The PDK used here is ASAP7 with modified .lib files: the timing, capacitance and power values were changed, while the .lef, .gds and wire RC files are unchanged. All results below are for the modified .lib, and differ from what the original PDK gives.

`config.mk`:
```
export PLATFORM = asap7
export DESIGN_NAME = carry_lookahead_adder_reg
export DESIGN_NICKNAME = d
export VERILOG_FILES = /design/src/rtl/carry_lookahead_adder_reg.sv
export SDC_FILE = /design/constraint.sdc
export NUM_CORES = 1
export LEC_CHECK = 0
export ABC_AREA = 1
export BUFFER_PORTS_ARGS = -buffer_cell BUFx2_ASAP7_75t_R
export CORE_ASPECT_RATIO = 0.9
export CORE_UTILIZATION = 49
export CORNER = WC
export CTS_CLUSTER_SIZE = 30
export DETAILED_ROUTE_END_ITERATION = 16
export PLACE_DENSITY = 0.82
export SLEW_MARGIN = 5
export SYNTH_ARGS = -nofsm -noshare
export SYNTH_HDL_FRONTEND = slang
export SYNTH_SLANG_ARGS = --single-unit
export WC_NLDM_LIB_FILES = /design/modified/asap7sc7p5t_AO_RVT_SS_nldm_211120.lib /design/modified/asap7sc7p5t_INVBUF_RVT_SS_nldm_220122.lib /design/modified/asap7sc7p5t_OA_RVT_SS_nldm_211120.lib /design/modified/asap7sc7p5t_SIMPLE_RVT_SS_nldm_211120.lib /design/modified/asap7sc7p5t_SEQ_RVT_SS_nldm_220123.lib
```
`constraint.sdc`:
```
# times in ps, capacitances in fF
create_clock -name clk -period 421 [get_ports clk]
set_clock_uncertainty 5 [all_clocks]
set_input_delay 21.05 -clock clk [delete_from_list [all_inputs] [get_ports clk]]
set_output_delay 21.05 -clock clk [all_outputs]
set_load 1 [all_outputs]
```
`src/rtl/carry_lookahead_adder_reg.sv`:
```
// Two-level carry-lookahead adder with registered sum/carry_out.
// Define CLA_OVERFLOW_EN to add a registered signed-overflow output.
module carry_lookahead_adder_reg #(
  parameter int WIDTH = 16
) (
  input  logic             clk,
  input  logic             rst_n,
  input  logic             in_valid,
  input  logic [WIDTH-1:0] a,
  input  logic [WIDTH-1:0] b,
  input  logic             carry_in,
  output logic             out_valid,
  output logic [WIDTH-1:0] sum,
  output logic             carry_out
`ifdef CLA_OVERFLOW_EN
  ,
  output logic             overflow
`endif
);

  localparam int NG = WIDTH / 4;

  logic [WIDTH-1:0] g;
  logic [WIDTH-1:0] p;
  logic [NG-1:0]    gg;
  logic [NG-1:0]    pg;
  logic [NG:0]      gc;
  logic [WIDTH:0]   c;
  logic [WIDTH-1:0] sum_d;
  logic             acc;
  logic             term;

  always_comb begin
    g     = a & b;
    p     = a ^ b;
    gg    = '0;
    pg    = '0;
    gc    = '0;
    c     = '0;
    acc   = 1'b0;
    term  = 1'b0;

    for (int j = 0; j < NG; j++) begin
      gg[j] = g[4*j+3]
            | (p[4*j+3] & g[4*j+2])
            | (p[4*j+3] & p[4*j+2] & g[4*j+1])
            | (p[4*j+3] & p[4*j+2] & p[4*j+1]
               & g[4*j]);
      pg[j] = p[4*j+3] & p[4*j+2]
            & p[4*j+1] & p[4*j];
    end

    // Each group carry is a flat sum of products over lower groups.
    gc[0] = carry_in;
    for (int j = 1; j <= NG; j++) begin
      term = carry_in;
      for (int m = 0; m < j; m++)
        term = term & pg[m];
      acc = term;
      for (int k = 0; k < j; k++) begin
        term = gg[k];
        for (int m = k + 1; m < j; m++)
          term = term & pg[m];
        acc = acc | term;
      end
      gc[j] = acc;
    end

    for (int j = 0; j < NG; j++) begin
      c[4*j]   = gc[j];
      c[4*j+1] = g[4*j]
               | (p[4*j] & gc[j]);
      c[4*j+2] = g[4*j+1]
               | (p[4*j+1] & g[4*j])
               | (p[4*j+1] & p[4*j] & gc[j]);
      c[4*j+3] = g[4*j+2]
               | (p[4*j+2] & g[4*j+1])
               | (p[4*j+2] & p[4*j+1] & g[4*j])
               | (p[4*j+2] & p[4*j+1] & p[4*j]
                  & gc[j]);
    end
    c[WIDTH] = gc[NG];

    sum_d = p ^ c[WIDTH-1:0];
  end

  always_ff @(posedge clk or negedge rst_n) begin
    if (!rst_n) begin
      out_valid <= 1'b0;
      sum       <= '0;
      carry_out <= 1'b0;
    end else begin
      out_valid <= in_valid;
      if (in_valid) begin
        sum       <= sum_d;
        carry_out <= c[WIDTH];
      end
    end
  end

`ifdef CLA_OVERFLOW_EN
  always_ff @(posedge clk or negedge rst_n) begin
    if (!rst_n)
      overflow <= 1'b0;
    else if (in_valid)
      overflow <= c[WIDTH] ^ c[WIDTH-1];
  end
`endif

endmodule

```
`asap7_excerpts/config.mk`:
```
# Excerpt of asap7/config.mk
# The design's config.mk overrides what is set with ?=.
export DONT_USE_CELLS          = *x1p*_ASAP7* *xp*_ASAP7*
export DONT_USE_CELLS          += SDF* ICG*
export MIN_ROUTING_LAYER       ?= M2
export MIN_CLK_ROUTING_LAYER   ?= M4
export MAX_ROUTING_LAYER       ?= M7
```
`asap7_excerpts/tech.lef`:
```
# Excerpt of asap7/lef/asap7_tech_1x_201209.lef
LAYER M1
  TYPE ROUTING ;
  DIRECTION VERTICAL ;
  PITCH 0.036 ;
  WIDTH 0.018 ;
END M1
LAYER M2
  TYPE ROUTING ;
  DIRECTION HORIZONTAL ;
  WIDTH 0.018 ;
  PITCH 0.045 0.036 ;
END M2
LAYER M3
  TYPE ROUTING ;
  DIRECTION VERTICAL ;
  PITCH 0.036 ;
  WIDTH 0.018 ;
END M3
LAYER M4
  TYPE ROUTING ;
  DIRECTION HORIZONTAL ;
  PITCH 0.048 ;
  WIDTH 0.024 ;
END M4
LAYER M5
  TYPE ROUTING ;
  DIRECTION VERTICAL ;
  PITCH 0.048 ;
  WIDTH 0.024 ;
END M5
LAYER M6
  TYPE ROUTING ;
  DIRECTION HORIZONTAL ;
  PITCH 0.064 ;
  WIDTH 0.032 ;
END M6
LAYER M7
  TYPE ROUTING ;
  DIRECTION VERTICAL ;
  PITCH 0.064 ;
  WIDTH 0.032 ;
  TYPE ROUTING ;
  DIRECTION VERTICAL ;
END M7
# Excerpt of asap7/lef/asap7sc7p5t_28_R_1x_220121a.lef
SITE asap7sc7p5t
  CLASS CORE ;
  SIZE 0.054 BY 0.270 ;
END asap7sc7p5t
```
`asap7_excerpts/setRC.tcl`:
```
# Excerpt of asap7/setRC.tcl
# kohm/um and fF/um, for estimates until the routed wires are extracted.
set_layer_rc -layer M2 -resistance 4.62311E-02 -capacitance 1.84542E-01
set_layer_rc -layer M3 -resistance 3.63251E-02 -capacitance 1.53955E-01
set_layer_rc -layer M4 -resistance 2.03083E-02 -capacitance 1.89434E-01
set_layer_rc -layer M5 -resistance 1.93005E-02 -capacitance 1.71593E-01
set_layer_rc -layer M6 -resistance 1.18619E-02 -capacitance 1.76146E-01
set_layer_rc -layer M7 -resistance 1.25311E-02 -capacitance 1.47030E-01
set_wire_rc -signal -resistance 3.23151E-02 -capacitance 1.73323E-01
set_wire_rc -clock -resistance 5.13971E-02 -capacitance 1.44549E-01
```
`asap7_excerpts/modified/cells.lib`:
```
/* modified .lib (not the original values) */
/* Excerpt of the modified library that the flow read. Cells: for some kinds of gate, the type with
   the most total area after synthesis (run 1). It also covers part of the worst setup path after
   synthesis (run 1). Delay tables are given for some arcs of that path, cut to the rows and columns
   near its slews and loads. Where several tables fit an arc's edges, the slowest sets its delay;
   tables that set no delay on this path are left out. Further tables are examples, with their first
   few index points only. Units and nominal conditions, the same in each file, are given once. Other
   cells, attributes and tables are omitted. */
/* /design/modified/asap7sc7p5t_AO_RVT_SS_nldm_211120.lib (modified) */
library (asap7sc7p5t_AO_RVT_SS_nldm_211120) {
  delay_model : table_lookup;
  capacitive_load_unit (1,ff);
  leakage_power_unit : "1pW";
  time_unit : "1ps";
  voltage_unit : "1V";
  nom_voltage : 0.63;
  lu_table_template (delay_template_7x7_x1) {
    variable_1 : input_net_transition;
    variable_2 : total_output_net_capacitance;
  }
  cell (AO21x1_ASAP7_75t_R) {
    area : 0.08748;
    leakage_power () {
      value : 1404.1;
    }
    pin (Y) {
      direction : output;
      function : "(A1 * A2) + (B)";
      timing () {
        related_pin : "A1";
        timing_sense : positive_unate;
        timing_type : combinational;
        cell_rise (delay_template_7x7_x1) {
          index_1 ("5, 10, 20");
          index_2 ("0.72, 1.44");
          values ( \
            "27.9647, 33.9153", \
            "29.3957, 35.3499", \
            "32.1635, 38.0789" \
          );
        }
      }
    }
    pin (A1) {
      direction : input;
      capacitance : 0.40646;
      rise_capacitance : 0.40646;
      fall_capacitance : 0.400577;
    }
    pin (A2) {
      direction : input;
      capacitance : 0.417319;
      rise_capacitance : 0.417131;
      fall_capacitance : 0.417319;
    }
    pin (B) {
      direction : input;
      capacitance : 0.418021;
      rise_capacitance : 0.415019;
      fall_capacitance : 0.418021;
    }
  }
}
/* /design/modified/asap7sc7p5t_INVBUF_RVT_SS_nldm_220122.lib (modified) */
library (asap7sc7p5t_INVBUF_RVT_SS_nldm_211120) {
  lu_table_template (delay_template_7x7_x1) {
    variable_1 : input_net_transition;
    variable_2 : total_output_net_capacitance;
  }
  power_lut_template (power_template_7x7_x1) {
    variable_1 : input_transition_time;
    variable_2 : total_output_net_capacitance;
  }
  cell (BUFx2_ASAP7_75t_R) {
    area : 0.0729;
    leakage_power () {
      value : 1037.25;
    }
    pin (Y) {
      direction : output;
      function : "A";
      timing () {
        related_pin : "A";
        timing_sense : positive_unate;
        timing_type : combinational;
        cell_rise (delay_template_7x7_x1) {
          index_1 ("5, 10, 20, 40");
          index_2 ("1.44, 2.88");
          values ( \
            "17.329, 21.0904", \
            "18.676, 22.4542", \
            "21.2269, 24.971", \
            "26.0584, 29.8171" \
          );
        }
      }
    }
    pin (A) {
      direction : input;
      capacitance : 0.44572;
      rise_capacitance : 0.44572;
      fall_capacitance : 0.44561;
    }
  }
  cell (INVx1_ASAP7_75t_R) {
    area : 0.04374;
    leakage_power () {
      value : 466.724;
    }
    pin (Y) {
      direction : output;
      function : "!A";
      timing () {
        related_pin : "A";
        timing_sense : negative_unate;
        timing_type : combinational;
        cell_rise (delay_template_7x7_x1) {
          index_1 ("5, 10, 20, 40");
          index_2 ("0.72, 1.44, 2.88, 5.76");
          values ( \
            "8.54499, 12.576, 20.5357, 36.3904", \
            "10.0667, 14.1256, 22.0943, 37.9265", \
            "13.0806, 17.2248, 25.2114, 41.0249", \
            "17.3442, 23.0705, 31.739, 47.5982" \
          );
        }
      }
      internal_power () {
        related_pin : "A";
        rise_power (power_template_7x7_x1) {
          index_1 ("5, 10");
          index_2 ("0.72, 1.44");
          values ( \
            "0.118889, 0.120725", \
            "0.115491, 0.118107" \
          );
        }
      }
    }
    pin (A) {
      direction : input;
      capacitance : 0.601917;
      rise_capacitance : 0.601917;
      fall_capacitance : 0.601236;
    }
  }
}
/* /design/modified/asap7sc7p5t_OA_RVT_SS_nldm_211120.lib (modified) */
library (asap7sc7p5t_OA_RVT_SS_nldm_211120) {
  lu_table_template (delay_template_7x7_x1) {
    variable_1 : input_net_transition;
    variable_2 : total_output_net_capacitance;
  }
  cell (OAI21x1_ASAP7_75t_R) {
    area : 0.11664;
    leakage_power () {
      value : 801.868;
    }
    pin (Y) {
      direction : output;
      function : "(!A1 * !A2) + (!B)";
      timing () {
        related_pin : "A1";
        timing_sense : negative_unate;
        timing_type : combinational;
        cell_rise (delay_template_7x7_x1) {
          index_1 ("20, 40");
          index_2 ("1.44, 2.88");
          values ( \
            "29.2991, 40.5424", \
            "36.8197, 47.9419" \
          );
        }
      }
    }
    pin (A1) {
      direction : input;
      capacitance : 0.997393;
      rise_capacitance : 0.997393;
      fall_capacitance : 0.987926;
    }
    pin (A2) {
      direction : input;
      capacitance : 0.848136;
      rise_capacitance : 0.848136;
      fall_capacitance : 0.846324;
    }
    pin (B) {
      direction : input;
      capacitance : 1.13253;
      rise_capacitance : 1.13164;
      fall_capacitance : 1.13253;
    }
  }
}
/* /design/modified/asap7sc7p5t_SIMPLE_RVT_SS_nldm_211120.lib (modified) */
library (asap7sc7p5t_SIMPLE_RVT_SS_nldm_211120) {
  lu_table_template (delay_template_7x7_x1) {
    variable_1 : input_net_transition;
    variable_2 : total_output_net_capacitance;
  }
  power_lut_template (power_template_7x7_x1) {
    variable_1 : input_transition_time;
    variable_2 : total_output_net_capacitance;
  }
  cell (AND2x2_ASAP7_75t_R) {
    area : 0.08748;
    leakage_power () {
      value : 1468;
    }
    pin (Y) {
      direction : output;
      function : "(A * B)";
      timing () {
        related_pin : "A";
        timing_sense : positive_unate;
        timing_type : combinational;
        cell_rise (delay_template_7x7_x1) {
          index_1 ("5, 10, 20");
          index_2 ("1.44, 2.88, 5.76");
          values ( \
            "33.9979, 40.8149, 52.8216", \
            "35.7112, 42.5248, 54.5399", \
            "38.8585, 45.6509, 57.6623" \
          );
        }
      }
    }
    pin (A) {
      direction : input;
      capacitance : 0.389322;
      rise_capacitance : 0.389322;
      fall_capacitance : 0.380324;
    }
    pin (B) {
      direction : input;
      capacitance : 0.426638;
      rise_capacitance : 0.426203;
      fall_capacitance : 0.426638;
    }
  }
  cell (FAx1_ASAP7_75t_R) {
    area : 0.20412;
    leakage_power () {
      value : 1810.66;
    }
    pin (CON) {
      direction : output;
      function : "(!A * !B) + (!A * !CI) + (!B * !CI)";
      timing () {
        related_pin : "CI";
        timing_sense : negative_unate;
        timing_type : combinational;
        when : "(A * !B)";
        cell_fall (delay_template_7x7_x1) {
          index_1 ("10, 20");
          index_2 ("0.72, 1.44");
          values ( \
            "20.3218, 26.4602", \
            "23.3884, 29.4847" \
          );
        }
      }
    }
    pin (SN) {
      direction : output;
      function : "(A * B * !CI) + (A * !B * CI) + (!A * B * CI) + (!A * !B * !CI)";
    }
    pin (A) {
      direction : input;
      capacitance : 1.26106;
      rise_capacitance : 1.26106;
      fall_capacitance : 1.25859;
    }
    pin (B) {
      direction : input;
      capacitance : 1.37983;
      rise_capacitance : 1.37906;
      fall_capacitance : 1.37983;
    }
    pin (CI) {
      direction : input;
      capacitance : 1.04707;
      rise_capacitance : 1.04363;
      fall_capacitance : 1.04707;
    }
  }
  cell (NAND2x1_ASAP7_75t_R) {
    area : 0.08748;
    leakage_power () {
      value : 591.542;
    }
    pin (Y) {
      direction : output;
      function : "(!A) + (!B)";
      timing () {
        related_pin : "B";
        timing_sense : negative_unate;
        timing_type : combinational;
        cell_rise (delay_template_7x7_x1) {
          index_1 ("5, 10, 20, 40, 80, 160");
          index_2 ("0.72, 1.44, 2.88");
          values ( \
            "10.2708, 14.3345, 22.1525", \
            "11.5877, 15.698, 23.5412", \
            "14.5648, 18.5254, 26.4495", \
            "19.1776, 24.3918, 32.5547", \
            "25.5417, 32.6291, 43.6792", \
            "34.2557, 44.0528, 59.3726" \
          );
        }
      }
      internal_power () {
        related_pin : "B";
        rise_power (power_template_7x7_x1) {
          index_1 ("5, 10");
          index_2 ("0.72, 1.44, 2.88");
          values ( \
            "0.143996, 0.1485, 0.151776", \
            "0.138082, 0.143721, 0.147627" \
          );
        }
      }
    }
    pin (A) {
      direction : input;
      capacitance : 0.989642;
      rise_capacitance : 0.989642;
      fall_capacitance : 0.954889;
    }
    pin (B) {
      direction : input;
      capacitance : 0.989155;
      rise_capacitance : 0.989057;
      fall_capacitance : 0.989155;
    }
  }
  cell (NOR2x1_ASAP7_75t_R) {
    area : 0.08748;
    leakage_power () {
      value : 568.063;
    }
    pin (Y) {
      direction : output;
      function : "(!A * !B)";
      timing () {
        related_pin : "A";
        timing_sense : negative_unate;
        timing_type : combinational;
        cell_fall (delay_template_7x7_x1) {
          index_1 ("20, 40");
          index_2 ("2.88, 5.76");
          values ( \
            "28.2535, 42.3532", \
            "35.9602, 49.8647" \
          );
        }
      }
    }
    pin (A) {
      direction : input;
      capacitance : 0.996617;
      rise_capacitance : 0.967878;
      fall_capacitance : 0.996617;
    }
    pin (B) {
      direction : input;
      capacitance : 1.01299;
      rise_capacitance : 1.01299;
      fall_capacitance : 1.01117;
    }
  }
  cell (OR2x2_ASAP7_75t_R) {
    area : 0.08748;
    leakage_power () {
      value : 1143.66;
    }
    pin (Y) {
      direction : output;
      function : "(A) + (B)";
      timing () {
        related_pin : "A";
        timing_sense : positive_unate;
        timing_type : combinational;
        cell_rise (delay_template_7x7_x1) {
          index_1 ("5, 10, 20");
          index_2 ("1.44, 2.88, 5.76");
          values ( \
            "22.2639, 26.7926, 34.9892", \
            "23.8711, 28.3955, 36.6179", \
            "26.9164, 31.4291, 39.6317" \
          );
        }
      }
    }
    pin (A) {
      direction : input;
      capacitance : 0.345315;
      rise_capacitance : 0.339189;
      fall_capacitance : 0.345315;
    }
    pin (B) {
      direction : input;
      capacitance : 0.355379;
      rise_capacitance : 0.355379;
      fall_capacitance : 0.354645;
    }
  }
  cell (TIEHIx1_ASAP7_75t_R) {
    area : 0.04374;
    leakage_power () {
      value : 0.677112;
    }
    pin (H) {
      direction : output;
      function : "1";
    }
  }
  cell (XOR2x2_ASAP7_75t_R) {
    area : 0.16038;
    leakage_power () {
      value : 1777.43;
    }
    pin (Y) {
      direction : output;
      function : "(A * !B) + (!A * B)";
      timing () {
        related_pin : "B";
        timing_sense : negative_unate;
        timing_type : combinational;
        when : "A";
        cell_rise (delay_template_7x7_x1) {
          index_1 ("20, 40");
          index_2 ("1.44, 2.88");
          values ( \
            "58.6209, 65.2023", \
            "65.9266, 72.4899" \
          );
        }
      }
    }
    pin (A) {
      direction : input;
      capacitance : 0.652386;
      rise_capacitance : 0.6033;
      fall_capacitance : 0.652386;
    }
    pin (B) {
      direction : input;
      capacitance : 0.69389;
      rise_capacitance : 0.69389;
      fall_capacitance : 0.687727;
    }
  }
}
/* /design/modified/asap7sc7p5t_SEQ_RVT_SS_nldm_220123.lib (modified) */
library (asap7sc7p5t_SEQ_RVT_SS_nldm_220123) {
  lu_table_template (delay_template_7x7) {
    variable_1 : input_net_transition;
    variable_2 : total_output_net_capacitance;
  }
  power_lut_template (passive_power_template_7x1) {
    variable_1 : input_transition_time;
  }
  cell (DFFASRHQNx1_ASAP7_75t_R) {
    area : 0.37908;
    leakage_power () {
      value : 2963.25;
    }
    pin (QN) {
      direction : output;
      function : "IQN";
      timing () {
        related_pin : "CLK";
        timing_sense : non_unate;
        timing_type : rising_edge;
        cell_rise (delay_template_7x7) {
          index_1 ("5, 10");
          index_2 ("0.72, 1.44");
          values ( \
            "91.2474, 101.086", \
            "93.4763, 103.332" \
          );
        }
      }
    }
    pin (CLK) {
      direction : input;
      capacitance : 0.321147;
      rise_capacitance : 0.321147;
      fall_capacitance : 0.320713;
      internal_power () {
        when : "(!D * !RESETN * !SETN * !QN)";
        rise_power (passive_power_template_7x1) {
          index_1 ("5, 10, 20");
          values ( \
            "0.26109, 0.259156, 0.256093" \
          );
        }
      }
    }
    pin (D) {
      direction : input;
      capacitance : 0.39058;
      rise_capacitance : 0.39058;
      fall_capacitance : 0.386053;
    }
    pin (RESETN) {
      direction : input;
      capacitance : 0.520979;
      rise_capacitance : 0.520979;
      fall_capacitance : 0.518789;
    }
    pin (SETN) {
      direction : input;
      capacitance : 0.759543;
      rise_capacitance : 0.759543;
      fall_capacitance : 0.759166;
    }
    ff (IQN,IQNN) {
      clear : "!SETN";
      clocked_on : "CLK";
      next_state : "!D";
      preset : "!RESETN";
    }
  }
}
```
The following results are with the modified .lib, not the original.
### Word-level counts from Yosys, hierarchy flattened

Index checks and enable logic that the tools add are counted.

| cells by class | value |
|---|---|
| bitwise gates (word level) | 119 |

Operators by type and width:

| cell | number |
|---|---|
| 1-bit bitwise AND | 70 |
| 1-bit bitwise OR | 46 |
| 16-bit XOR | 2 |
| 16-bit bitwise AND | 1 |

| storage, ports and cells | value |
|---|---|
| flip-flop bits (word level) | 18 |
| output and inout bits | 18 |

### Depth between registers and ports, before layout

Gate-level depths: netlist (run 1).

| logic depth | value |
|---|---|
| depth after elaboration | 13 |
| gate-level depth with buffers | 15 |

### Least setup slack after synthesis (run 1)

OpenSTA, ideal clock, no wires.

| timing path | value |
|---|---|
| kind | input to register |
| start point | in a[7] |
| end point | reg sum[13] |
| path slack | 7.7 ps |
| setup time | 38.8 ps |
| required time | 377.2 ps |
| stages on the path | 15 |
| arrival time | 369.5 ps |
| cells stage by stage | INVx1 -> NAND2x1 -> NAND2x1 -> NOR2x1 -> NAND2x1 -> INVx1 -> NAND2x1 -> NAND2x1 -> OAI21x1 -> NAND2x1 -> INVx1 -> FAx1 -> XOR2x2 -> AO21x1 -> BUFx2 |

| between the ends | value |
|---|---|
| cells in the longest elaborated chain, start to end | 12 |
| elaborated cells between the ends (all ways) | 22 |
| those cells by class | bitwise (22) |

Ends and longest elaborated chain:

| what | line | text |
|---|---|---|
| start, declared | 9 | `input logic [WIDTH-1:0] a,` |
| 16-bit XOR | 35 | `p = a ^ b;` |
| 1-bit bitwise AND | 46, 47, 49 |  |
| 1-bit bitwise AND | 47, 50 |  |
| 1-bit bitwise AND | 50 | `& p[4*j+1] & p[4*j];` |
| 1-bit bitwise AND, on equally long branches (2 in a row) | 58, 63 |  |
| 1-bit bitwise OR | 64 | `acc = acc \| term;` |
| 1-bit bitwise OR * (2 in a row) | 64 |  |
| 1-bit bitwise AND * | 72 | `\| (p[4*j] & gc[j]);` |
| 1-bit bitwise OR * | 72 |  |
| 16-bit XOR * | 84 | `sum_d = p ^ c[WIDTH-1:0];` |
| end signal, assigned | 95 | `sum <= sum_d;` |
| end, declared | 13 | `output logic [WIDTH-1:0] sum,` |

Mark *: on every way between the ends. The rest lies on a longest branch, timed or not.
A chain may end at the register's enable or synchronous reset.

### Worst setup path after layout (run 1)

| timing path | value |
|---|---|
| start point | in a[3] |
| end point | reg sum[7] |

| between the ends | value |
|---|---|
| cells in the longest elaborated chain, start to end | 9 |
| elaborated cells between the ends (all ways) | 16 |
| those cells by class | bitwise (16) |

Ends and longest elaborated chain:

| what | line | text |
|---|---|---|
| 16-bit XOR | 35 |  |
| 1-bit bitwise AND, on equally long branches | - |  |
| 1-bit bitwise AND (tied with other cells) | 47, 50 |  |
| 1-bit bitwise AND (tied with other cells) | 50 |  |
| 1-bit bitwise AND / 1-bit bitwise OR (equally long branches) | 58, 47 |  |
| 1-bit bitwise OR * | 64 |  |
| 1-bit bitwise AND * | 80 | `& gc[j]);` |
| 1-bit bitwise OR * | 79 | `\| (p[4*j+2] & p[4*j+1] & p[4*j]` |
| 16-bit XOR * | 84 |  |

Marks and branches as above.

### Use of the excerpt's cells after synthesis (run 1)

Instances and area:

| cell | number | total area (um^2) |
|---|---|---|
| DFFASRHQNx1 | 18 | 6.823 |
| NAND2x1 | 29 | 2.537 |
| INVx1 | 53 | 2.318 |
| XOR2x2 | 12 | 1.925 |
| FAx1 | 9 | 1.837 |
| NOR2x1 | 20 | 1.750 |
| AO21x1 | 16 | 1.400 |
| BUFx2 | 15 | 1.094 |
| OAI21x1 | 7 | 0.816 |
| AND2x2 | 2 | 0.175 |
| OR2x2 | 1 | 0.087 |
| TIEHIx1 | 1 | 0.044 |
| other types (15) | 38 | 5.016 |
| total | 221 | 25.821 |

### Worst setup path after synthesis (run 1), arc by arc

OpenSTA, ideal clock, no wires.

| start of the path | value |
|---|---|
| kind | input to register |
| arrival at the input port | 21.0 ps |

Arcs:

| cell | timing arc | edge in and out | slew at the input (ps) | fanout | output load (fF) | arc delay (ps) | output arrival (ps) |
|---|---|---|---|---|---|---|---|
| INVx1 | A->Y | fall->rise | 0.0 | 2 | 1.77 | 12.8 | 33.9 |
| NAND2x1 | A->Y | rise->fall | 24.6 | 1 | 0.99 | 14.0 | 47.9 |
| NAND2x1 | B->Y | fall->rise | 14.2 | 2 | 1.63 | 17.9 | 65.8 |
| NOR2x1 | A->Y | rise->fall | 27.9 | 4 | 4.08 | 37.2 | 103.0 |
| NAND2x1 | B->Y | fall->rise | 49.7 | 2 | 1.61 | 27.5 | 130.4 |
| INVx1 | A->Y | rise->fall | 31.5 | 1 | 0.99 | 15.3 | 145.8 |
| NAND2x1 | B->Y | fall->rise | 15.6 | 1 | 0.99 | 14.8 | 160.5 |
| NAND2x1 | B->Y | rise->fall | 20.8 | 2 | 1.98 | 16.5 | 177.1 |
| OAI21x1 | A1->Y | fall->rise | 21.2 | 2 | 1.69 | 31.7 | 208.7 |
| NAND2x1 | B->Y | rise->fall | 46.7 | 2 | 1.30 | 18.9 | 227.6 |
| INVx1 | A->Y | fall->rise | 21.0 | 1 | 1.04 | 15.2 | 242.8 |
| FAx1 | CI->CON | rise->fall | 18.3 | 1 | 0.69 | 22.6 | 265.4 |
| XOR2x2 | B->Y | fall->rise | 31.3 | 1 | 0.41 | 58.0 | 323.4 |
| AO21x1 | A1->Y | rise->rise | 15.0 | 1 | 0.45 | 28.5 | 352.0 |
| BUFx2 | A->Y | rise->rise | 16.2 | 1 | 0.39 | 17.5 | 369.5 |

| at the end point | value |
|---|---|
| arrival time | 369.5 ps |
| required time | 377.2 ps |
| path slack | 7.7 ps |

The following results are with the modified .lib, not the original.
==> run_results.csv, run 1 <==
group,metric,value,unit
floorplanning,die-height,8.89,µm
worst_setup_path,crit_fanout,3,
routing,viasPerCell,5.14,
clock_tree,cts_tree,"built",
final_layout,drive_gt1_frac,0.368,
routing,dr_wl_m3,190,µm
sta,slew_headroom,0.445,
synth,yosys.area.top_type,"DFFASRHQNx1",
routing,drcViolationCount,0,
clock_tree,cts-buffers-inserted,3,
clock_tree,cts.sinks,18,
synth,synthArstFlopShare,1.00,
sta,rsz0062_at_grt,"no",
synth,synthCells,221,
power_and_ir_drop,power_frac_comb,0.492,
sta,drv_slew,0,
synth,ys.warnings.count,1,
placement,place_area,32.4,µm²
floorplanning,fp.dieArea,85.8,µm²
final_layout,nets,348,
grt,grt_pass1_wl,756,µm
flow_run,maxCapViolCount,0,
synth,synthFlopType,"DFFASRHQNx1",
clock_tree,post_cts.repair.setup_buffers,0,
placement,hpwl,381,µm
synth,synth_area,25.8,µm²
worst_setup_path,end_kind,"flop",
routing,drtAntennaViolNets,0,
worst_setup_path,path_class,"in2reg",
final_layout,diodes,0,
power_and_ir_drop,internal-power,0.0962,mW
clock_tree,clk_path_buf_depth,2,
floorplanning,initial_utilization,0.502,
sta,hold_viol_final,0,
power_and_ir_drop,pwr_density_cell,4320,nW/µm²
synth,netlist.area_leader.share,0.264,
power_and_ir_drop,power_leakage,177,nW
routing,m4WireLength,46,µm
clock_tree,clk_pin_slew,30,ps
placement,io_buffers,53,
sta,fin_crit_sh,0.893,
sta,hold_ws,2.03,ps
routing,firstDrtPassIters,2,
placement,gp_congestion,0.510,
grt,gr-total-overflow,0,
routing,wl,423,µm
floorplanning,fp-row-count,25,
grt,grt_pass1_vias,1906,
clock_tree,cts.htree.levels,1,
clock_tree,clock_latency,43,ps
power_and_ir_drop,p_seq_frac,0.391,
synth,postSynthAreaPerCell,0.117,µm²
worst_setup_path,cp.arrival,382,ps
sta,setup_viol,0,
run_status,outcome,"completed",
sta,fin_crit,376,ps
sta,fmaxAchievable,2660,MHz
routing,wl_per_cell,1.20,µm
routing,wl_m2,154,µm
synth,ys_top_cells_by_area,"DFFASRHQNx1 26%, NAND2x1 9.8%, INVx1 9.0%",
routing,drtIter0Drc,14,
hold_path,hp-class,"in2async",
sta,worst-slew-pin-transition,178,ps
power_and_ir_drop,switching_share,0.323,
routing,vias,1810,
worst_setup_path,start_kind,"input port",
synth,synth_most_common_cell,"INVx1",
power_and_ir_drop,peakVddDrop,1.21,mV
final_layout,post-route-cell-area,32.9,µm²
worst_setup_path,required,427,ps
power_and_ir_drop,switchingPower,0.0459,mW
synth,yosys_register_bits,18,
floorplanning,die_w,9.65,µm
synth,synth_common_cells,"53 x INVx1, 29 x NAND2x1, 20 x NOR2x1",
synth,yosysSeqAreaShare,0.264,
floorplanning,core,51.4,µm²
synth,synth.distinct_cells,27,
power_and_ir_drop,clkPwrFrac,0.117,
grt,grt.total_usage,0.0687,
grt,grt_max_degree,22,
floorplanning,boundaryPins,54,
final_layout,area_growth,27.5,%
clock_tree,root_buffer,"BUFx2",
-- final cells by class --
type                            count  area (µm²)
Tap cell                           50        1.46
Clock inverter                      1      0.0437
Sequential cell                    18        6.82
Inverter                           56        2.51
Multi-Input combinational cell    130        15.3
Timing Repair Buffer               76        5.82
Clock buffer                        3       0.219
Fill cell                         295        18.5
Tie cell                           18       0.787
-- worst paths after layout --
kind / startpoint / end / slack, ps / depth (start not counted)
min in group clk: in_valid / out_valid / 4 / 2
min reg2reg: carry_out / carry_out / 93 / 1
max in group asynchronous: rst_n / carry_out / 382 / 4
min: rst_n / sum[2] / 2 / 4
max reg2reg: sum[11] / sum[11] / 208 / 3
max: a[3] / sum[7] / 45 / 13
-- critical path, stage by stage --
cell	delay, ps
BUFx2	20
NAND2x1	21
NAND2x2	23
NOR2x2	19
BUFx3	24
NAND3x1	27
NAND2x2	22
FAx1	30
INVx1	20
FAx1	36
FAx1	37
XNOR2x2	54
AO21x1	29
-- layout by cell type (no fill, tap or decap), types with 7 or more instances in the layout --
master,netlist,final
BUFx2,15,60
INVx1,53,54
NAND2x1,29,29
NOR2x1,20,20
BUFx3,1,19
DFFASRHQNx1,18,18
TIEHIx1,1,18
AO21x1,16,16
XOR2x2,12,12
AOI21x1,9,9
FAx1,9,9
OAI21x1,7,7
-- registers in the layout, indices dropped and copies added, names as in the netlist --
name,flops
sum,16
out_valid,1
carry_out,1
-- power by group through the flow --
stage	sequential [mW]	clock (mW)	combinational, mW
floorplan	0.0563	0	0.0526
global placement	0.0566	0	0.0691
detailed placement	0.0567	0	0.0700
CTS	0.0558	0.0172	0.0706
global route	0.0561	0.0184	0.0742
finish	0.0557	0.0167	0.0699
-- metal layers --
metal | part of all wire | global-route usage
M3 | 0.45 | 0.125
M6 | 0 | 0
M5 | 0.076 | 0.0344
M4 | 0.11 | 0.0261
M7 | 0 | 0
M2 | 0.36 | 0.153
-- through the flow --
| step | instances | total power, mW | setup WS (ps) | setup TNS [ps] | utilization |
|---|---|---|---|---|---|
| after floorplan | 238 | 0.109 | 7.67 | 0 | - |
| after global placement | 344 | 0.126 | -3.13 | -3.13 | 0.630 |
| after detailed placement | 344 | 0.127 | -11.9 | -27.9 | 0.630 |
| after CTS | 352 | 0.144 | 43.8 | 0 | 0.641 |
| after global routing | 352 | 0.149 | 25.5 | 0 | 0.641 |
| final | 352 | 0.142 | 45.2 | 0 | 0.641 |
-- kinds of logic after synthesis --
kind of cell	count (synthesis)	share of synthesized area
buffers and inverters	72	0.143
flip-flops	18	0.264
AO/OA/AOI/OAI	36	0.149
adder cells (fa/ha/maj)	13	0.0915
other	1	0.00169
XOR/XNOR	17	0.107
AND/OR/NAND/NOR	64	0.244
-- repair_timing --
action	in CTS	in global routing
gates resized for setup	0	0
endpoints found under the hold margin	19	0
hold buffers	4	0
Note: power is estimated with default switching activity, not from simulation.
==> run 2: changes to the inputs <==
--- a/config.mk
+++ b/config.mk
@@ -13,6 +13,7 @@
 export CTS_CLUSTER_SIZE = 30
 export DETAILED_ROUTE_END_ITERATION = 16
 export PLACE_DENSITY = 0.82
+export REMOVE_ABC_BUFFERS = 1
 export SLEW_MARGIN = 5
 export SYNTH_ARGS = -nofsm -noshare
 export SYNTH_HDL_FRONTEND = slang
The following results are with the modified .lib, not the original.
==> run 2 against run 1 <==
Against the previous run:
- total power decreased by 0.12%
- die area unchanged
- combinational power about the same
- global-route usage decreased by 0.14 points
- first-iteration DRC count decreased by 29%
- largest cell class unchanged
- register-to-register slack about the same
- cell count increased by 0.28%
- flip-flop and latch count unchanged
- highest routed layer unchanged
- worst setup slack improved by 2.3 ps
- critical path depth decreased by 1
- core utilization increased by 0.14 points
==> run_results.csv, run 2 (synthesized netlist as in run 1, its figures left out) <==
group,metric,value,unit
clock_tree,clk_path_buf_depth,2,
routing,viasPerCell,5.21,
power_and_ir_drop,p_seq_frac,0.393,
sta,worst-slew-pin-transition,106,ps
final_layout,drive_gt1_frac,0.370,
clock_tree,cts.sinks,18,
flow_run,maxCapViolCount,0,
clock_tree,cts_tree,"built",
final_layout,fin_cells,353,
clock_tree,cts-buffers-inserted,3,
routing,drtAntennaViolNets,0,
run_status,outcome,"completed",
worst_setup_path,required,427,ps
sta,tns,0,ps
sta,layout_setup_ws,47.5,ps
power_and_ir_drop,switching_share,0.321,
floorplanning,die_w,9.65,µm
clock_tree,root_buffer,"BUFx2",
clock_tree,cts.htree.levels,1,
power_and_ir_drop,switchingPower,0.0456,mW
worst_setup_path,rr_worst_depth,2,
routing,wl,418,µm
final_layout,largest-register,"sum",
final_layout,reg_top3,"sum x16, carry_out x1, out_valid x1",
sta,rsz0062_at_grt,"no",
floorplanning,boundaryPins,54,
placement,gp_congestion,0.506,
sta,fin_crit_sh,0.887,
grt,gr-total-overflow,0,
final_layout,diodes,0,
sta,drv_slew,0,
power_and_ir_drop,clkPwrFrac,0.118,
placement,post-place-ws,-12.4,ps
hold_path,whs_path_depth,3,
sta,setup_viol,0,
floorplanning,core,51.4,µm²
clock_tree,clock_latency,44,ps
floorplanning,initial_utilization,0.502,
floorplanning,fp-row-count,25,
grt,grt_max_degree,22,
power_and_ir_drop,power_frac_comb,0.490,
power_and_ir_drop,power_leakage,177,nW
final_layout,final_cell_mix,"61 x BUFx2, 54 x INVx1, 29 x NAND2x1",
grt,grt_pass1_wl,735,µm
final_layout,final_common_cell,"BUFx2",
routing,vias,1840,
final_layout,area_growth,27.8,%
sta,fmaxAchievable,2680,MHz
grt,grt.total_usage,0.0674,
power_and_ir_drop,pwr_density_cell,4310,nW/µm²
floorplanning,die-height,8.89,µm
floorplanning,fp.dieArea,85.8,µm²
placement,place_area,32.4,µm²
placement,hpwl,369,µm
routing,drcViolationCount,0,
final_layout,largest_register_ffs,16,
final_layout,fillCellCount,307,
worst_setup_path,end_kind,"flop",
final_layout,post-route-cell-area,33.0,µm²
power_and_ir_drop,internal-power,0.0964,mW
power_and_ir_drop,total_power,0.142,mW
routing,firstDrtPassIters,4,
worst_setup_path,start_kind,"input port",
placement,io_buffers,53,
routing,wl_per_cell,1.18,µm
sta,hold_viol_final,0,
final_layout,multi_input_area,15.3,µm²
routing,drtIter0Drc,10,
final_layout,regArea,6.82,µm²
power_and_ir_drop,peakVddDrop,1.10,mV
hold_path,hp-class,"in2reg",
placement,dp_cells,344,
grt,grt_pass1_vias,1888,
sta,slew_headroom,0.669,
sta,fin_crit,373,ps
clock_tree,post_cts.repair.setup_buffers,0,
worst_setup_path,cp.arrival,379,ps
final_layout,nets,349,
worst_setup_path,crit_fanout,3,
worst_setup_path,path_class,"in2reg",
clock_tree,clk_pin_slew,31,ps
run 2: area by class of cell:
| class | instances | area share |
|---|---|---|
| Sequential cell | 18 | 0.207 |
| Tie cell | 18 | 0.0239 |
| Timing Repair Buffer | 77 | 0.179 |
| Tap cell | 50 | 0.0442 |
| Multi-Input combinational cell | 130 | 0.463 |
| Clock inverter | 1 | 0.00133 |
| Clock buffer | 3 | 0.00663 |
| Inverter | 56 | 0.0760 |
run 2: worst paths after layout:
path	startpoint	endpoint	slack (ps)
max	a[3]	sum[7]	48
max reg2reg	sum[7]	sum[7]	208
min in group asynchronous	rst_n	sum[12]	14
max in group asynchronous	rst_n	sum[4]	367
min	a[15]	carry_out	3
min reg2reg	carry_out	carry_out	94
run 2: metal layers:
metal | GRT usage | routed length, µm
M5 | 0.0304 | 30
M3 | 0.133 | 194
M6 | 0 | 0
M4 | 0.0345 | 55
M2 | 0.132 | 137
M7 | 0 | 0
run 2: worst max-delay path: stages:
cell and delay, ps:
BUFx2 21, NAND2x1 21, NAND2x2 22, NOR2x2 23
AOI21x1 43, NAND2x2 23, FAx1 30, INVx1 20
FAx1 35, FAx1 36, XNOR2x2 54, AO21x1 29
run 2: timing repair:
action,4_1_cts,5_1_grt
gates resized for setup,0,0
hold endpoints to repair,19,3
hold buffers,4,1
run 2: through the flow:
step	utilization	hold slack, ps
CTS	0.641	0.117
finish	0.642	2.50
global route	0.642	3.21
floorplan	-	-18.1
global placement	0.630	12.1
detailed placement	0.630	14.1
run 2: power by group through the flow:
stage	Clock, mW	Sequential (mW)	Combinational (mW)
floorplan	0	0.0563	0.0464
global route	0.0183	0.0562	0.0738
global placement	0	0.0567	0.0687
detailed placement	0	0.0567	0.0696
finish	0.0167	0.0558	0.0696
CTS	0.0171	0.0558	0.0702
==> run 3: changes to the inputs <==
--- a/config.mk
+++ b/config.mk
@@ -8,12 +8,13 @@
 export ABC_AREA = 1
 export BUFFER_PORTS_ARGS = -buffer_cell BUFx2_ASAP7_75t_R
 export CORE_ASPECT_RATIO = 0.9
-export CORE_UTILIZATION = 49
+export CORE_UTILIZATION = 54
 export CORNER = WC
 export CTS_CLUSTER_SIZE = 30
 export DETAILED_ROUTE_END_ITERATION = 16
-export PLACE_DENSITY = 0.82
+export PLACE_DENSITY = 0.85
 export REMOVE_ABC_BUFFERS = 1
+export SKIP_CTS_REPAIR_TIMING = 1
 export SLEW_MARGIN = 5
 export SYNTH_ARGS = -nofsm -noshare
 export SYNTH_HDL_FRONTEND = slang
==> constraint.sdc (replaced) <==
# times in ps, capacitances in fF
create_clock -name clk -period 345 [get_ports clk]
set_clock_uncertainty 5 [all_clocks]
set_input_delay 17.25 -clock clk [delete_from_list [all_inputs] [get_ports clk]]
set_output_delay 17.25 -clock clk [all_outputs]
set_load 1 [all_outputs]
The following results are with the modified .lib, not the original.
==> run 3 against run 2 <==
Against the previous run:
- the flow now finishes with violations (negative setup slack)
- final area grew 13%
- combinational power increased by 42%
- flip-flop and latch count did not move
- via count rose by 8.2%
- sequential share of layout area is 2.4 points lower
- worst setup slack lost 69 ps
- first-iteration DRC count decreased by 10%
- sequential power is 22% higher
- non-clock buffer count up 37
- critical path depth is the same
- wire length increased by 17%
==> run_results.csv, run 3 (synthesized netlist as in run 1, its figures left out) <==
group,metric,value,unit
power_and_ir_drop,switchingPower,0.0589,mW
final_layout,final_cell_mix,"55 x BUFx2, 54 x BUFx3, 52 x INVx1",
sta,hold_ws,0.649,ps
final_layout,area_growth,44.7,%
hold_path,min_to,"carry_out",
final_layout,fin_util,0.797,
grt,grt.total_usage,0.0713,
run_status,outcome,"finished, violations left",
grt,gr-total-overflow,0,
sta,hold_viol_final,0,
worst_setup_path,r2r-end,"sum[7]",
clock_tree,root_buffer,"BUFx2",
worst_setup_path,rr_worst_depth,2,
worst_setup_path,cp_top_family,"XOR/XNOR gates",
routing,wl_m2,163,µm
routing,wl_per_cell,1.26,µm
worst_setup_path,end_kind,"flop",
floorplanning,fp-row-count,24,
power_and_ir_drop,clkPwrFrac,0.108,
clock_tree,cts_tree,"built",
final_layout,reg_top3,"sum x16, carry_out x1, out_valid x1",
sta,slew_headroom,0.653,
power_and_ir_drop,power_leakage,225,nW
power_and_ir_drop,peakVddDrop,1.31,mV
power_and_ir_drop,total_power,0.187,mW
sta,drv_slew,0,
floorplanning,die-height,8.56,µm
worst_setup_path,start_kind,"input port",
routing,m4WireLength,40,µm
sta,worst-slew-pin-transition,111,ps
clock_tree,cts.sinks,18,
run_status,violations,"negative setup slack",
hold_path,min_from,"a[15]",
flow_run,maxCapViolCount,0,
power_and_ir_drop,p_seq_frac,0.363,
clock_tree,clk_pin_slew,30,ps
worst_setup_path,crit_fanout,3,
routing,drtIter0Drc,9,
worst_setup_path,rr_startpoint,"sum[7]",
sta,fmaxAchievable,2730,MHz
power_and_ir_drop,power_frac_comb,0.528,
sta,fin_crit,366,ps
routing,vias,1991,
sta,rsz0062_at_grt,"yes",
worst_setup_path,path_buf_inv,2,
grt,grt_pass1_wl,753,µm
hold_path,whs_path_depth,3,
clock_tree,cts.htree.levels,1,
worst_setup_path,crit_path_max_incr_delay,61,ps
floorplanning,boundaryPins,54,
power_and_ir_drop,pwr_density_cell,5020,nW/µm²
final_layout,drive_gt1_frac,0.450,
routing,routed.top_layer,"M5",
final_layout,final_common_cell,"BUFx2",
final_layout,largest_register_ffs,16,
power_and_ir_drop,internal-power,0.128,mW
worst_setup_path,required,351,ps
worst_setup_path,cpMaxStageDelayCell,"XOR2x2",
sta,setup_viol,3,
clock_tree,clock_latency,44,ps
sta,layout_setup_ws,-21.0,ps
routing,drcViolationCount,0,
clock_tree,cts-buffers-inserted,3,
placement,io_buffers,53,
placement,gp_congestion,0.490,
floorplanning,die_w,9.29,µm
worst_setup_path,path_class,"in2reg",
routing,wl,490,µm
worst_setup_path,path_cells,"BUFx12f, XNOR2x1, NOR2x2, AOI21x1, NAND2x2, BUFx3, NAND2x2, NAND2x2, FAx1, FAx1, XOR2x2, AO21x1",
floorplanning,core,46.9,µm²
power_and_ir_drop,switching_share,0.314,
routing,dr_wl_m3,252,µm
routing,drtAntennaViolNets,0,
grt,grt_max_degree,21,
floorplanning,fp.dieArea,79.5,µm²
final_layout,largest-register,"sum",
hold_path,hp-class,"in2reg",
worst_setup_path,cp.arrival,372,ps
floorplanning,initial_utilization,0.551,
final_layout,nets,386,
clock_tree,clk_path_buf_depth,2,
routing,firstDrtPassIters,3,
worst_setup_path,r2r_slack,134,ps
placement,hpwl,394,µm
routing,viasPerCell,5.13,
sta,fin_crit_sh,1.06,
final_layout,diodes,0,
grt,grt_pass1_vias,1964,
worst_setup_path,crit_top_cell,"NAND2x2",
run 3: cell types whose count changed in the layout (fill, tap and decap cells not counted), sizes merged:
cell	change
BUF	+37
run 3: layout make-up:
cell class | instances | area, µm²
multi-input cells | 130 | 15.4
repair buffers | 114 | 10.0
fillers | 245 | 9.52
flip-flops and latches | 18 | 6.82
inverters | 56 | 2.62
well taps | 48 | 1.40
tie cells | 18 | 0.787
clock buffers | 3 | 0.219
clock inverters | 1 | 0.0437
run 3: metal layers:
metal  up-vias  GRT usage
M5           0     0.0335
M1         835          -
M2        1024      0.139
M7           -          0
M3         101      0.149
M4          31     0.0251
M6           0          0
run 3: how the worst max path moves through the flow:
stage | from | endpoint | slack (ps) | cells after the start
floorplan | a[7] | sum[13] | -49 | 14
global placement | a[3] | sum[7] | -74 | 12
detailed placement | a[3] | sum[7] | -81 | 12
CTS | b[3] | sum[7] | -29 | 13
global route | a[2] | sum[10] | -25 | 12
finish | b[2] | sum[10] | -21 | 12
run 3: stage by stage:
stage / setup slack (ps) / cell area, µm² / TNS (ps) / std cells
6_report: -21.0 / 37.4 / -41.0 / 388
4_1_cts: -28.5 / 34.8 / -76.1 / 371
3_5_place_dp: -80.8 / 34.5 / -595 / 367
5_1_grt: -25.0 / 37.4 / -106 / 388
3_3_place_gp: -74.0 / 34.5 / -509 / 367
2_1_floorplan: -49.4 / 25.4 / -238 / 222
run 3: power by group through the flow:
stage | Sequential [mW] | Clock, mW | Combinational (mW)
after floorplan | 0.0687 | 0 | 0.0566
after global placement | 0.0692 | 0 | 0.0894
after detailed placement | 0.0693 | 0 | 0.0908
after CTS | 0.0682 | 0.0206 | 0.0911
after global routing | 0.0685 | 0.0218 | 0.104
final | 0.0681 | 0.0203 | 0.0990
run 3: worst min-delay path, cell delays in order:
cell and delay (ps):
BUFx2 19, AOI211x1 23, AOI22x1 19
